[src/rtl/scrambler_pkg.sv]
// Keystream definitions shared by the scrambler and descrambler so the
// polynomial and the seed stay single-sourced.
package scrambler_pkg;

   localparam logic [7:0] LFSR_SEED = 8'hFF;

   typedef enum logic [1:0] {
      HUNT   = 2'd0,
      CHECK  = 2'd1,
      LOCKED = 2'd2
   } lock_state_t;

   function automatic logic [7:0] lfsr_next(input logic [7:0] x);
      return {x[6:0], x[6] ^ x[3]};
   endfunction

   // A seed whose successor has zero low bits would stall the keystream.
   function automatic logic lfsr_degenerate(input logic [7:0] x);
      logic [7:0] n;
      n = lfsr_next(x);
      return (n[6:0] == 7'd0);
   endfunction

endpackage

[src/rtl/descrambler_lock_fsm.sv]
// Keystream acquisition: seeds the LFSR from zero-plaintext training bytes
// and confirms alignment with consecutive predicted matches.
module descrambler_lock_fsm
   import scrambler_pkg::*;
#(
   parameter int LOCK_COUNT = 4,
   parameter int CNT_W      = 4
) (
   input  logic       clk_i,
   input  logic       rst_n_i,
   input  logic       resync_i,
   input  logic       accept_i,
   input  logic [7:0] data_i,
   output logic       locked_o,
   output logic       emit_o,
   output logic [7:0] lfsr_o
);

   localparam logic [CNT_W-1:0] LAST_MATCH = CNT_W'(LOCK_COUNT - 1);

   lock_state_t      state_q, state_d;
   logic [CNT_W-1:0] count_q, count_d;
   logic [7:0]       lfsr_q, lfsr_d;

   // Next-state logic; the keystream only advances on an accepted byte.
   always_comb begin
      state_d = state_q;
      count_d = count_q;
      lfsr_d  = lfsr_q;
      if (resync_i) begin
         state_d = HUNT;
         count_d = {CNT_W{1'b0}};
      end else if (accept_i) begin
         case (state_q)
            HUNT: begin
               if (!lfsr_degenerate(data_i)) begin
                  lfsr_d  = lfsr_next(data_i);
                  count_d = CNT_W'(1);
                  state_d = CHECK;
               end else begin
                  state_d = HUNT;
               end
            end
            CHECK: begin
               if (data_i == lfsr_q) begin
                  lfsr_d  = lfsr_next(lfsr_q);
                  count_d = count_q + CNT_W'(1);
                  if (count_q == LAST_MATCH) begin
                     state_d = LOCKED;
                  end else begin
                     state_d = CHECK;
                  end
               end else if (!lfsr_degenerate(data_i)) begin
                  lfsr_d  = lfsr_next(data_i);
                  count_d = CNT_W'(1);
                  state_d = CHECK;
               end else begin
                  count_d = {CNT_W{1'b0}};
                  state_d = HUNT;
               end
            end
            LOCKED: begin
               lfsr_d = lfsr_next(lfsr_q);
            end
            default: begin
               state_d = HUNT;
               count_d = {CNT_W{1'b0}};
            end
         endcase
      end else begin
         state_d = state_q;
      end
   end

   // State, counter and keystream registers.
   always_ff @(posedge clk_i) begin
      if (!rst_n_i) begin
         state_q <= HUNT;
         count_q <= {CNT_W{1'b0}};
         lfsr_q  <= LFSR_SEED;
      end else begin
         state_q <= state_d;
         count_q <= count_d;
         lfsr_q  <= lfsr_d;
      end
   end

   assign locked_o = (state_q == LOCKED);
   assign emit_o   = accept_i && !resync_i && (state_q == LOCKED);
   assign lfsr_o   = lfsr_q;

endmodule

[src/rtl/sync_descrambler.sv]
// Receive-side byte descrambler: lock FSM plus a single-entry output register
// with ready/valid backpressure.
module sync_descrambler
   import scrambler_pkg::*;
#(
   parameter int LOCK_COUNT = 4,
   parameter int CNT_W      = 4
) (
   input  logic       clock,
   input  logic       resetn,
   input  logic       resync,
   input  logic       in_valid,
   input  logic [7:0] in_data,
   output logic       in_ready,
   output logic       out_valid,
   output logic [7:0] out_data,
   input  logic       out_ready,
   output logic       locked,
   output logic [7:0] lfsr
);

   logic       accept_s;
   logic       emit_s;
   logic [7:0] lfsr_s;
   logic       out_valid_q, out_valid_d;
   logic [7:0] out_data_q, out_data_d;

   assign in_ready = !out_valid_q || out_ready;
   assign accept_s = in_valid && in_ready;

   descrambler_lock_fsm #(
      .LOCK_COUNT (LOCK_COUNT),
      .CNT_W      (CNT_W)
   ) u_lock (
      .clk_i    (clock),
      .rst_n_i  (resetn),
      .resync_i (resync),
      .accept_i (accept_s),
      .data_i   (in_data),
      .locked_o (locked),
      .emit_o   (emit_s),
      .lfsr_o   (lfsr_s)
   );

   // Output register: a new payload byte wins over draining the current one.
   always_comb begin
      out_valid_d = out_valid_q;
      out_data_d  = out_data_q;
      if (emit_s) begin
         out_valid_d = 1'b1;
         out_data_d  = in_data ^ lfsr_s;
      end else if (out_ready) begin
         out_valid_d = 1'b0;
      end else begin
         out_valid_d = out_valid_q;
      end
   end

   // Output holding register.
   always_ff @(posedge clock) begin
      if (!resetn) begin
         out_valid_q <= 1'b0;
         out_data_q  <= 8'h00;
      end else begin
         out_valid_q <= out_valid_d;
         out_data_q  <= out_data_d;
      end
   end

   assign out_valid = out_valid_q;
   assign out_data  = out_data_q;
   assign lfsr      = lfsr_s;

endmodule

[config.mk]
export PLATFORM = asap7
export DESIGN_NAME = sync_descrambler
export DESIGN_NICKNAME = d
export VERILOG_FILES = /design/src/rtl/scrambler_pkg.sv /design/src/rtl/descrambler_lock_fsm.sv /design/src/rtl/sync_descrambler.sv
export SDC_FILE = /design/constraint.sdc
export NUM_CORES = 1
export LEC_CHECK = 0
export BUFFER_PORTS_ARGS = -buffer_cell BUFx2_ASAP7_75t_R
export CAP_MARGIN = 20
export CORE_MARGIN = 1.5
export CORE_UTILIZATION = 60
export CORNER = BC
export CTS_BUF_LIST = BUFx4_ASAP7_75t_R
export DETAILED_ROUTE_END_ITERATION = 7
export HOLD_SLACK_MARGIN = 2.0
export PLACE_DENSITY = 0.85
export SETUP_SLACK_MARGIN = 40.0
export SYNTH_ARGS = -nofsm -noshare
export SYNTH_HDL_FRONTEND = slang
export SYNTH_SLANG_ARGS = --single-unit
[constraint.sdc]
# times in ps, capacitances in fF
create_clock -name clock -period 390 [get_ports clock]
set_input_delay 58.5 -clock clock [delete_from_list [all_inputs] [get_ports clock]]
set_output_delay 58.5 -clock clock [all_outputs]
set_load 2 [all_outputs]
# --- Yosys cells after proc, flatten, opt, wreduce, memory -nomap -nowiden ---
# Cells that the tools add are included.
totals:
  ff_bits: 23
  input_bits: 13
  out_inout_bits: 19
  elab_cells: 44
classes:
  addsub: 1
  n_eq_ne: 5
  mux: 13
  n_bitwise: 6
  n_reduce_logical: 14
ops:
  columns: ["cell", "count"]
  rows:
  - ["$pmux 8 s3", 1]
  - ["$mux 8", 2]
  - ["$pmux 4 s3", 1]
  - ["$eq 8x8->1", 1]
  - ["$mux 4", 2]
  - ["$xor 8x8->8", 1]
  - ["$logic_not 7->1", 1]
  - ["$pmux 2 s3", 1]
  - ["$reduce_and 3->1", 2]
  - ["$add 4x1->4 const B", 1]
  - ["$eq 4x2->1 const B", 1]
  - ["$mux 1", 4]
  - ["$mux 2", 2]
  - ["$logic_and 1x1->1", 3]
  - ["$not 1->1", 3]
  - ["$reduce_bool 3->1", 1]
  - ["$eq 2x1->1 const B", 1]
  - ["$eq 2x2->1 const B", 1]
  - ["$logic_not 1->1", 2]
  - ["$logic_not 2->1", 1]
  - ["$ne 2x2->1 const B", 1]
  - ["$reduce_and 2->1", 1]
  - ["$reduce_bool 2->1", 1]
  - ["$reduce_or 2->1", 1]
  - ["2 further kinds", 3]

# --- Depth between registers and ports, before layout ---
# Gate-level depths: netlist of run 1.
depth:
  ltp_word: 6
  mapped_depth: 7
  ltp_nobuf: 5

# --- Hierarchy ---
# Synthesis of run 1 repeated with hierarchy kept, for this count alone.
unflattened:
  cells_unflattened: 177
  area_unflattened_um2: 22.307
modules_own_cells:
  columns: ["module", "instances", "cells_each", "area_each_um2", "seq_area_each_um2"]
  rows:
  - ["descrambler_lock_fsm", 1, 129, 15.586, 4.082]
  - ["sync_descrambler", 1, 48, 6.721, 2.624]

# --- Least setup slack after synthesis of run 1 ---
# Ideal clock, no wire load.
synth_timing:
  kind: "in2reg"
  startpoint: "input port in_data[0]"
  endpoint: "register u_lock.count_q[2]"
  setup_time_ps: 15.2
  t_arrival_ps: 181.2
  t_required_ps: 374.8
  setup_slack_ps: 193.6
  cell_stages: 6
  n_path_buf: 1
  cell_sequence: "XOR2x1 > AND4x1 > BUFx6f > AND4x2 > OA21x2 > AND3x2"
synth_via:
  elab_chain_cells: 3
  word_cells_on_any_way: 6
  cone_classes: "eq/ne (2); mux (2); reduce/logical (2)"
synth_rtl:
  columns: ["element", "line_no", "rtl"]
  rows:
  - ["start, declared", "sync_descrambler.sv:13", "input logic [7:0] in_data,"]
  - ["$eq 8x8->1 / $logic_not 7->1 (equally long branches)", "descrambler_lock_fsm.sv:45, scrambler_pkg.sv:21", null]
  - ["$mux 4 / $ne 2x2->1 (equally long branches)", null, null]
  - ["$pmux 4 s3 / $reduce_and 3->1 (equally long branches)", null, null]
  - ["end signal, assigned", "descrambler_lock_fsm.sv:79", "count_q <= {CNT_W{1'b0}};"]
  - ["end signal, assigned", "descrambler_lock_fsm.sv:83", "count_q <= count_d;"]
  - ["end, declared", "descrambler_lock_fsm.sv:22", "logic [CNT_W-1:0] count_q, count_d;"]
# Parallel ways exist; a longest one is shown, timed or not.
# A chain may end at the register's enable or synchronous reset.

# --- Final worst setup path of run 1 ---
layout_timing:
  startpoint: "register u_lock.state_q[1]"
  endpoint: "output port locked"
layout_via:
  elab_chain_cells: 1
layout_rtl:
  columns: ["element", "line_no", "rtl"]
  rows:
  - ["start, declared", "descrambler_lock_fsm.sv:21", "lock_state_t state_q, state_d;"]
  - ["start signal, assigned", "descrambler_lock_fsm.sv:82", "state_q <= state_d;"]
  - ["$eq 2x2->1", "descrambler_lock_fsm.sv:88", "assign locked_o = (state_q == LOCKED);"]
  - ["end, declared", "sync_descrambler.sv:18", "output logic locked,"]
# Every way passes these cells.

==> impl_metrics.toml, run 1 <==
[outcome]
outcome = "completed"

[pwr]
p_switching_mw = 0.0524
p_seq_frac = 0.506
sw_frac_of_total = 0.278
p_int_mw = 0.136
ir_drop_v = 0.00265
p_clk_frac = 0.279
p_leak_nw = 16.8
power_density_nw_per_um2 = 7240
p_comb_frac = 0.216

[clocking]
cts_num_sinks = 23
ctsHoldBuffers = 0
cts_post_setup_buffers_inserted = 0
cts_tree = "done"
clock_latency_ps = 40
cts-htree-levels = 1
cts_resized = 0
cts_made_buffers = 3
clock-root-buffer = "BUFx4"
clock_path_buffers = 2
clkTransAtPathRegs_ps = 19

[critical_path]
worst_path_largest_cell_delay_ps = 73
arrival_ps = 198
crit_family = "flip-flops"
path_class = "reg2out"
end_kind = "output port"
worstPathRequired_ps = 332
worstPathCellList = "INVx1, AND2x4, BUFx2"
crit_fanout = 19
critPathBufInv = 2
worst_path_max_delay_cell = "DFFHQNx1"
critPathLaunchType = "register"

[timing]
setup_violations = 0
min_period_ps = 256
min_period_over_period = 0.657
fin_skew_ps = 2.11
tns_ps = 0
hold_viol_final = 0
max_slew_margin = 0.661
worstMarginPinSlew_ps = 108
fmax_mhz = 3900
final_max_slew_viol_count = 0
rsz0062_at_grt = "false"

[drt]
vias = 1812
dr.pass1.iters = 3
post_drt_via_cell_ratio = 7.25
drt_iter0_drc = 59
drc_errors = 0
ant_nets = 0
routed_wl_um = 490
wl_per_cell_um = 1.96

[synth]
ys_ff_latch = 23
synthCells = 182
synth_cell_type_count = 34
syn_area_per_cell_um2 = 0.128
seq_area_frac_synth = 0.288
syn_nets = 195
yosysWarnings = 1
synth.cell_area_um2 = 23.3

[cells_and_area]
num_antenna_cells = 0
register_area_um2 = 6.71
finalNetCount = 220
nFillCells = 209
stdcell_count = 250
postLayoutCoreUtil = 0.706
multi_input_area_um2 = 14.3
drive_gt1_frac = 0.408
syn_to_final_growth_pct = 11.9

[floorplanning]
rows = 22
num_io_pins = 32
dieArea_um2 = 85.2
fp.dieH_um = 9.23
fp.dieW_um = 9.23
core-area_um2 = 36.9
initial_core_util = 0.631

[placed_design]
port_buffers = 31
hpwl_um = 371
place_inst = 246
gp_congestion = 0.516

[global_route]
grt_pass1_wl_um = 804
grt_overflow = 0
grt_pass1_vias = 1729
grt.total_usage = 0.0704
grt_max_degree = 26

[worst_hold_path]
hold_path.class = "in2reg"

[run]
max-cap-violations = 0
## area by class of cell
class / count / area share
clock buffers: 4 / 0.0157
inverters: 24 / 0.0403
multi-input cells: 124 / 0.551
flip-flops and latches: 23 / 0.257
well taps: 44 / 0.0492
repair buffers: 31 / 0.0867
## layer usage
metal  wire length, um  track usage  up-vias
M4                  59       0.0198       22
M1                   -            -      694
M7                   0            0        -
M2                 176        0.159      936
M6                   0            0        0
M5                  15       0.0201        0
M3                 238        0.141      160
## worst paths after layout
check                    start                end  slack [ps]  cells after the start
max reg2reg  u_lock.state_q[0]  u_lock.count_q[2]         165                      5
max          u_lock.state_q[1]             locked         134                      3
min reg2reg        out_data[2]        out_data[2]          41                      1
min                  out_ready          out_valid          39                      3
## cells in the final DEF, fill, tap and decap left out, types with 5 or more instances in the layout
cell type  count
BUFx2         31
INVx1         24
DFFHQNx1      23
AND3x1        19
AND4x2        12
AOI211x1       9
XOR2x1         8
AO21x1         8
OR3x1          8
OAI21x1        7
OA211x2        7
NAND2x1        6
AO221x2        6
OA21x2         5
## flip-flops by register name (all words and copies together) (netlist names)
name,count
out_data,8
u_lock.lfsr_o,8
u_lock.count_q,4
u_lock.state_q,2
out_valid,1
## worst reg2reg max path, stage delays in order (launching register included)
cell	delay, ps
DFFHQNx1	74
INVx1	47
NAND2x1	33
AND2x2	25
OA21x2	21
AND3x2	20
## cells in the mapped netlist, drive strengths merged
master   n  area, um^2
AND2     6       0.642
AND3    20        1.76
AND4    16        1.81
AO21     9       0.802
AO221    6       0.962
AO32     1       0.117
AOI21    1       0.117
AOI211   9        1.57
BUF     11        1.18
DFFHQN  23        6.71
INV     24        1.05
NAND2    6       0.525
NOR2     1      0.0875
OA21     5       0.510
OA211    7       0.816
OAI21    7       0.816
OR2      4       0.379
OR3     12        1.22
OR4      2       0.204
OR5      1       0.117
XNOR2    2       0.321
XOR2     9        1.56
## power by group through the flow
stage	clock network, mW	logic [mW]	registers [mW]
2_1_floorplan	0	0.0337	0.0978
3_3_place_gp	0	0.0400	0.0987
3_5_place_dp	0	0.0404	0.0988
4_1_cts	0.0526	0.0405	0.0954
5_1_grt	0.0553	0.0420	0.0955
6_report	0.0525	0.0407	0.0954
## logic make-up (layout without fill, tap and decap cells)
group / after synthesis / in the layout / share of synthesized area
simple gates: 68 / 68 / 0.290
xor+xnor: 11 / 11 / 0.0808
buf+inv: 35 / 59 / 0.0958
compound gates: 45 / 45 / 0.245
flops: 23 / 23 / 0.288
## per-stage QoR
stage	hold slack (ps)	power, mW	cell area (um^2)	setup WS [ps]
after floorplan	39.1	0.131	23.3	194
after global placement	40.2	0.139	25.6	152
after detailed placement	40.7	0.139	25.6	146
after CTS	39.7	0.189	26.1	135
after global routing	39.2	0.193	26.1	127
final	39.1	0.189	26.1	134
(Power assumes the default switching activity.)
==> inputs of run 2 (changes only) <==
CORE_UTILIZATION = 52   (was 60)
PLACE_DENSITY = 0.78   (was 0.85)
clock period = 230 ps   (was 390 ps; I/O delays follow)
==> run 2 against run 1 <==
Effect of this change:
- sequential cell count did not move
- wire length rose by 6.9%
- cell area rose by 4.8%
- sequential share of layout area fell by 1.1 points
- critical path type is now reg2reg
==> impl_metrics.toml, run 2 (same netlist as run 1, synthesis figures left out) <==
[timing]
hold_slack_ps = 16.2
fmax_mhz = 5310
min_period_ps = 188
worstMarginPinSlew_ps = 67.2
max_slew_margin = 0.790
rsz0062_at_grt = "false"
hold_viol_final = 0
setup_violations = 0
final_max_slew_viol_count = 0
setup_slack_ps = 41.6
fin_skew_ps = 2.22
min_period_over_period = 0.819
tns_ps = 0

[worst_hold_path]
hold_path.class = "in2reg"
min_from = "out_ready"

[floorplanning]
rows = 24
dieArea_um2 = 93.9
core-area_um2 = 43.0
initial_core_util = 0.541
fp.dieW_um = 9.69
num_io_pins = 32
fp.dieH_um = 9.69

[critical_path]
arrival_ps = 228
r2r_slack_ps = 42
end_kind = "register"
crit_top_cell = "OA211x2"
path_class = "reg2reg"
r2r-start = "u_lock.lfsr_o[3]"
worstPathRequired_ps = 270
crit_start = "u_lock.lfsr_o[3]"
critPathLaunchType = "register"
crit_family = "compound AO/OA/AOI/OAI gates"
worst_path_max_delay_cell = "DFFHQNx1"
worstPathCellList = "XOR2x1, AND4x2, BUFx6f, NAND2x2, OA211x2, OA211x2"
crit_fanout = 12
worst_path_largest_cell_delay_ps = 48
critPathBufInv = 1

[placed_design]
port_buffers = 31
gp_congestion = 0.495
place_inst = 253
hpwl_um = 388
dp_slack_ps = 11.6

[clocking]
clock-root-buffer = "BUFx4"
cts_made_buffers = 3
cts_num_sinks = 23
cts-htree-levels = 1
clock_path_buffers = 2
clkTransAtPathRegs_ps = 20
clock_latency_ps = 40
ctsHoldBuffers = 0
cts_tree = "done"

[global_route]
grt_pass1_wl_um = 846
grt_max_degree = 26
grt_overflow = 0
grt_pass1_vias = 1747
grt.total_usage = 0.0670

[cells_and_area]
syn_to_final_growth_pct = 17.3
nFillCells = 244
finalNetCount = 231
final_common_cell = "BUFx2"
final_cell_mix = "BUFx2, INVx1, DFFHQNx1, AND3x1, AND4x2"
drive_gt1_frac = 0.465
stdcell_count = 265
num_antenna_cells = 0

[pwr]
power_density_nw_per_um2 = 11700
ir_drop_v = 0.00296
p_seq_frac = 0.501
finalPower_mw = 0.320
p_int_mw = 0.227
p_switching_mw = 0.0931
p_comb_frac = 0.245
sw_frac_of_total = 0.291
p_leak_nw = 18.1
p_clk_frac = 0.253

[drt]
dr.pass1.iters = 4
drt_iter0_drc = 62
ant_nets = 0
vias = 1927
post_drt_via_cell_ratio = 7.27
drc_errors = 0
routed_wl_um = 524
wl_per_cell_um = 1.98

[run]
max-cap-violations = 0

[outcome]
outcome = "completed"
-- run 2: timing repair --
action | in CTS | in global routing
endpoints found under the setup margin | 14 | 3
setup buffers | 5 | 2
pin swaps | 0 | 1
gates resized for setup | 4 | 2
cloned | 1 | 0
-- run 2: power groups by stage --
stage,Sequential [mW],Combinational (mW),Clock [mW]
finish,0.160,0.0785,0.0811
global route,0.161,0.0808,0.0852
CTS,0.160,0.0769,0.0821
detailed placement,0.167,0.0702,0
global placement,0.167,0.0696,0
floorplan,0.166,0.0571,0
-- run 2: worst reg2reg max path, stage delays in order, from the launching register on --
cell	delay, ps
DFFHQNx1	48
XOR2x1	21
AND4x2	35
BUFx6f	17
NAND2x2	15
OA211x2	29
OA211x2	22
-- run 2: worst paths after layout --
path / to / cells past startpoint
setup reg to reg: u_lock.count_q[0] / 6
hold / removal: out_valid / 3
setup / recovery: u_lock.count_q[0] / 6
hold reg to reg: out_data[3] / 1
-- run 2: final cells by class --
class,count,area (um^2),share of cell area
clock buffer,3,0.306,0.0112
timing repair buffer,41,3.19,0.117
multi-input combinational,125,14.5,0.532
inverter,24,1.08,0.0395
sequential,23,6.74,0.247
clock inverter,1,0.0583,0.00214
tap,48,1.40,0.0513
-- run 2: stage by stage --
| stage | cell area (um^2) | util |
|---|---|---|
| global route | 27.3 | 0.634 |
| CTS | 27.1 | 0.630 |
| global placement | 26.0 | 0.605 |
| floorplan | 23.3 | - |
| finish | 27.3 | 0.634 |
| detailed placement | 26.0 | 0.605 |
-- run 2: routing by layer --
metal / routed length [um] / global-route usage / share of wire
M2: 190 / 0.154 / 0.36
M3: 258 / 0.134 / 0.49
M4: 60 / 0.0189 / 0.11
M5: 14 / 0.0169 / 0.027
M6: 0 / 0 / 0
M7: 0 / 0 / 0
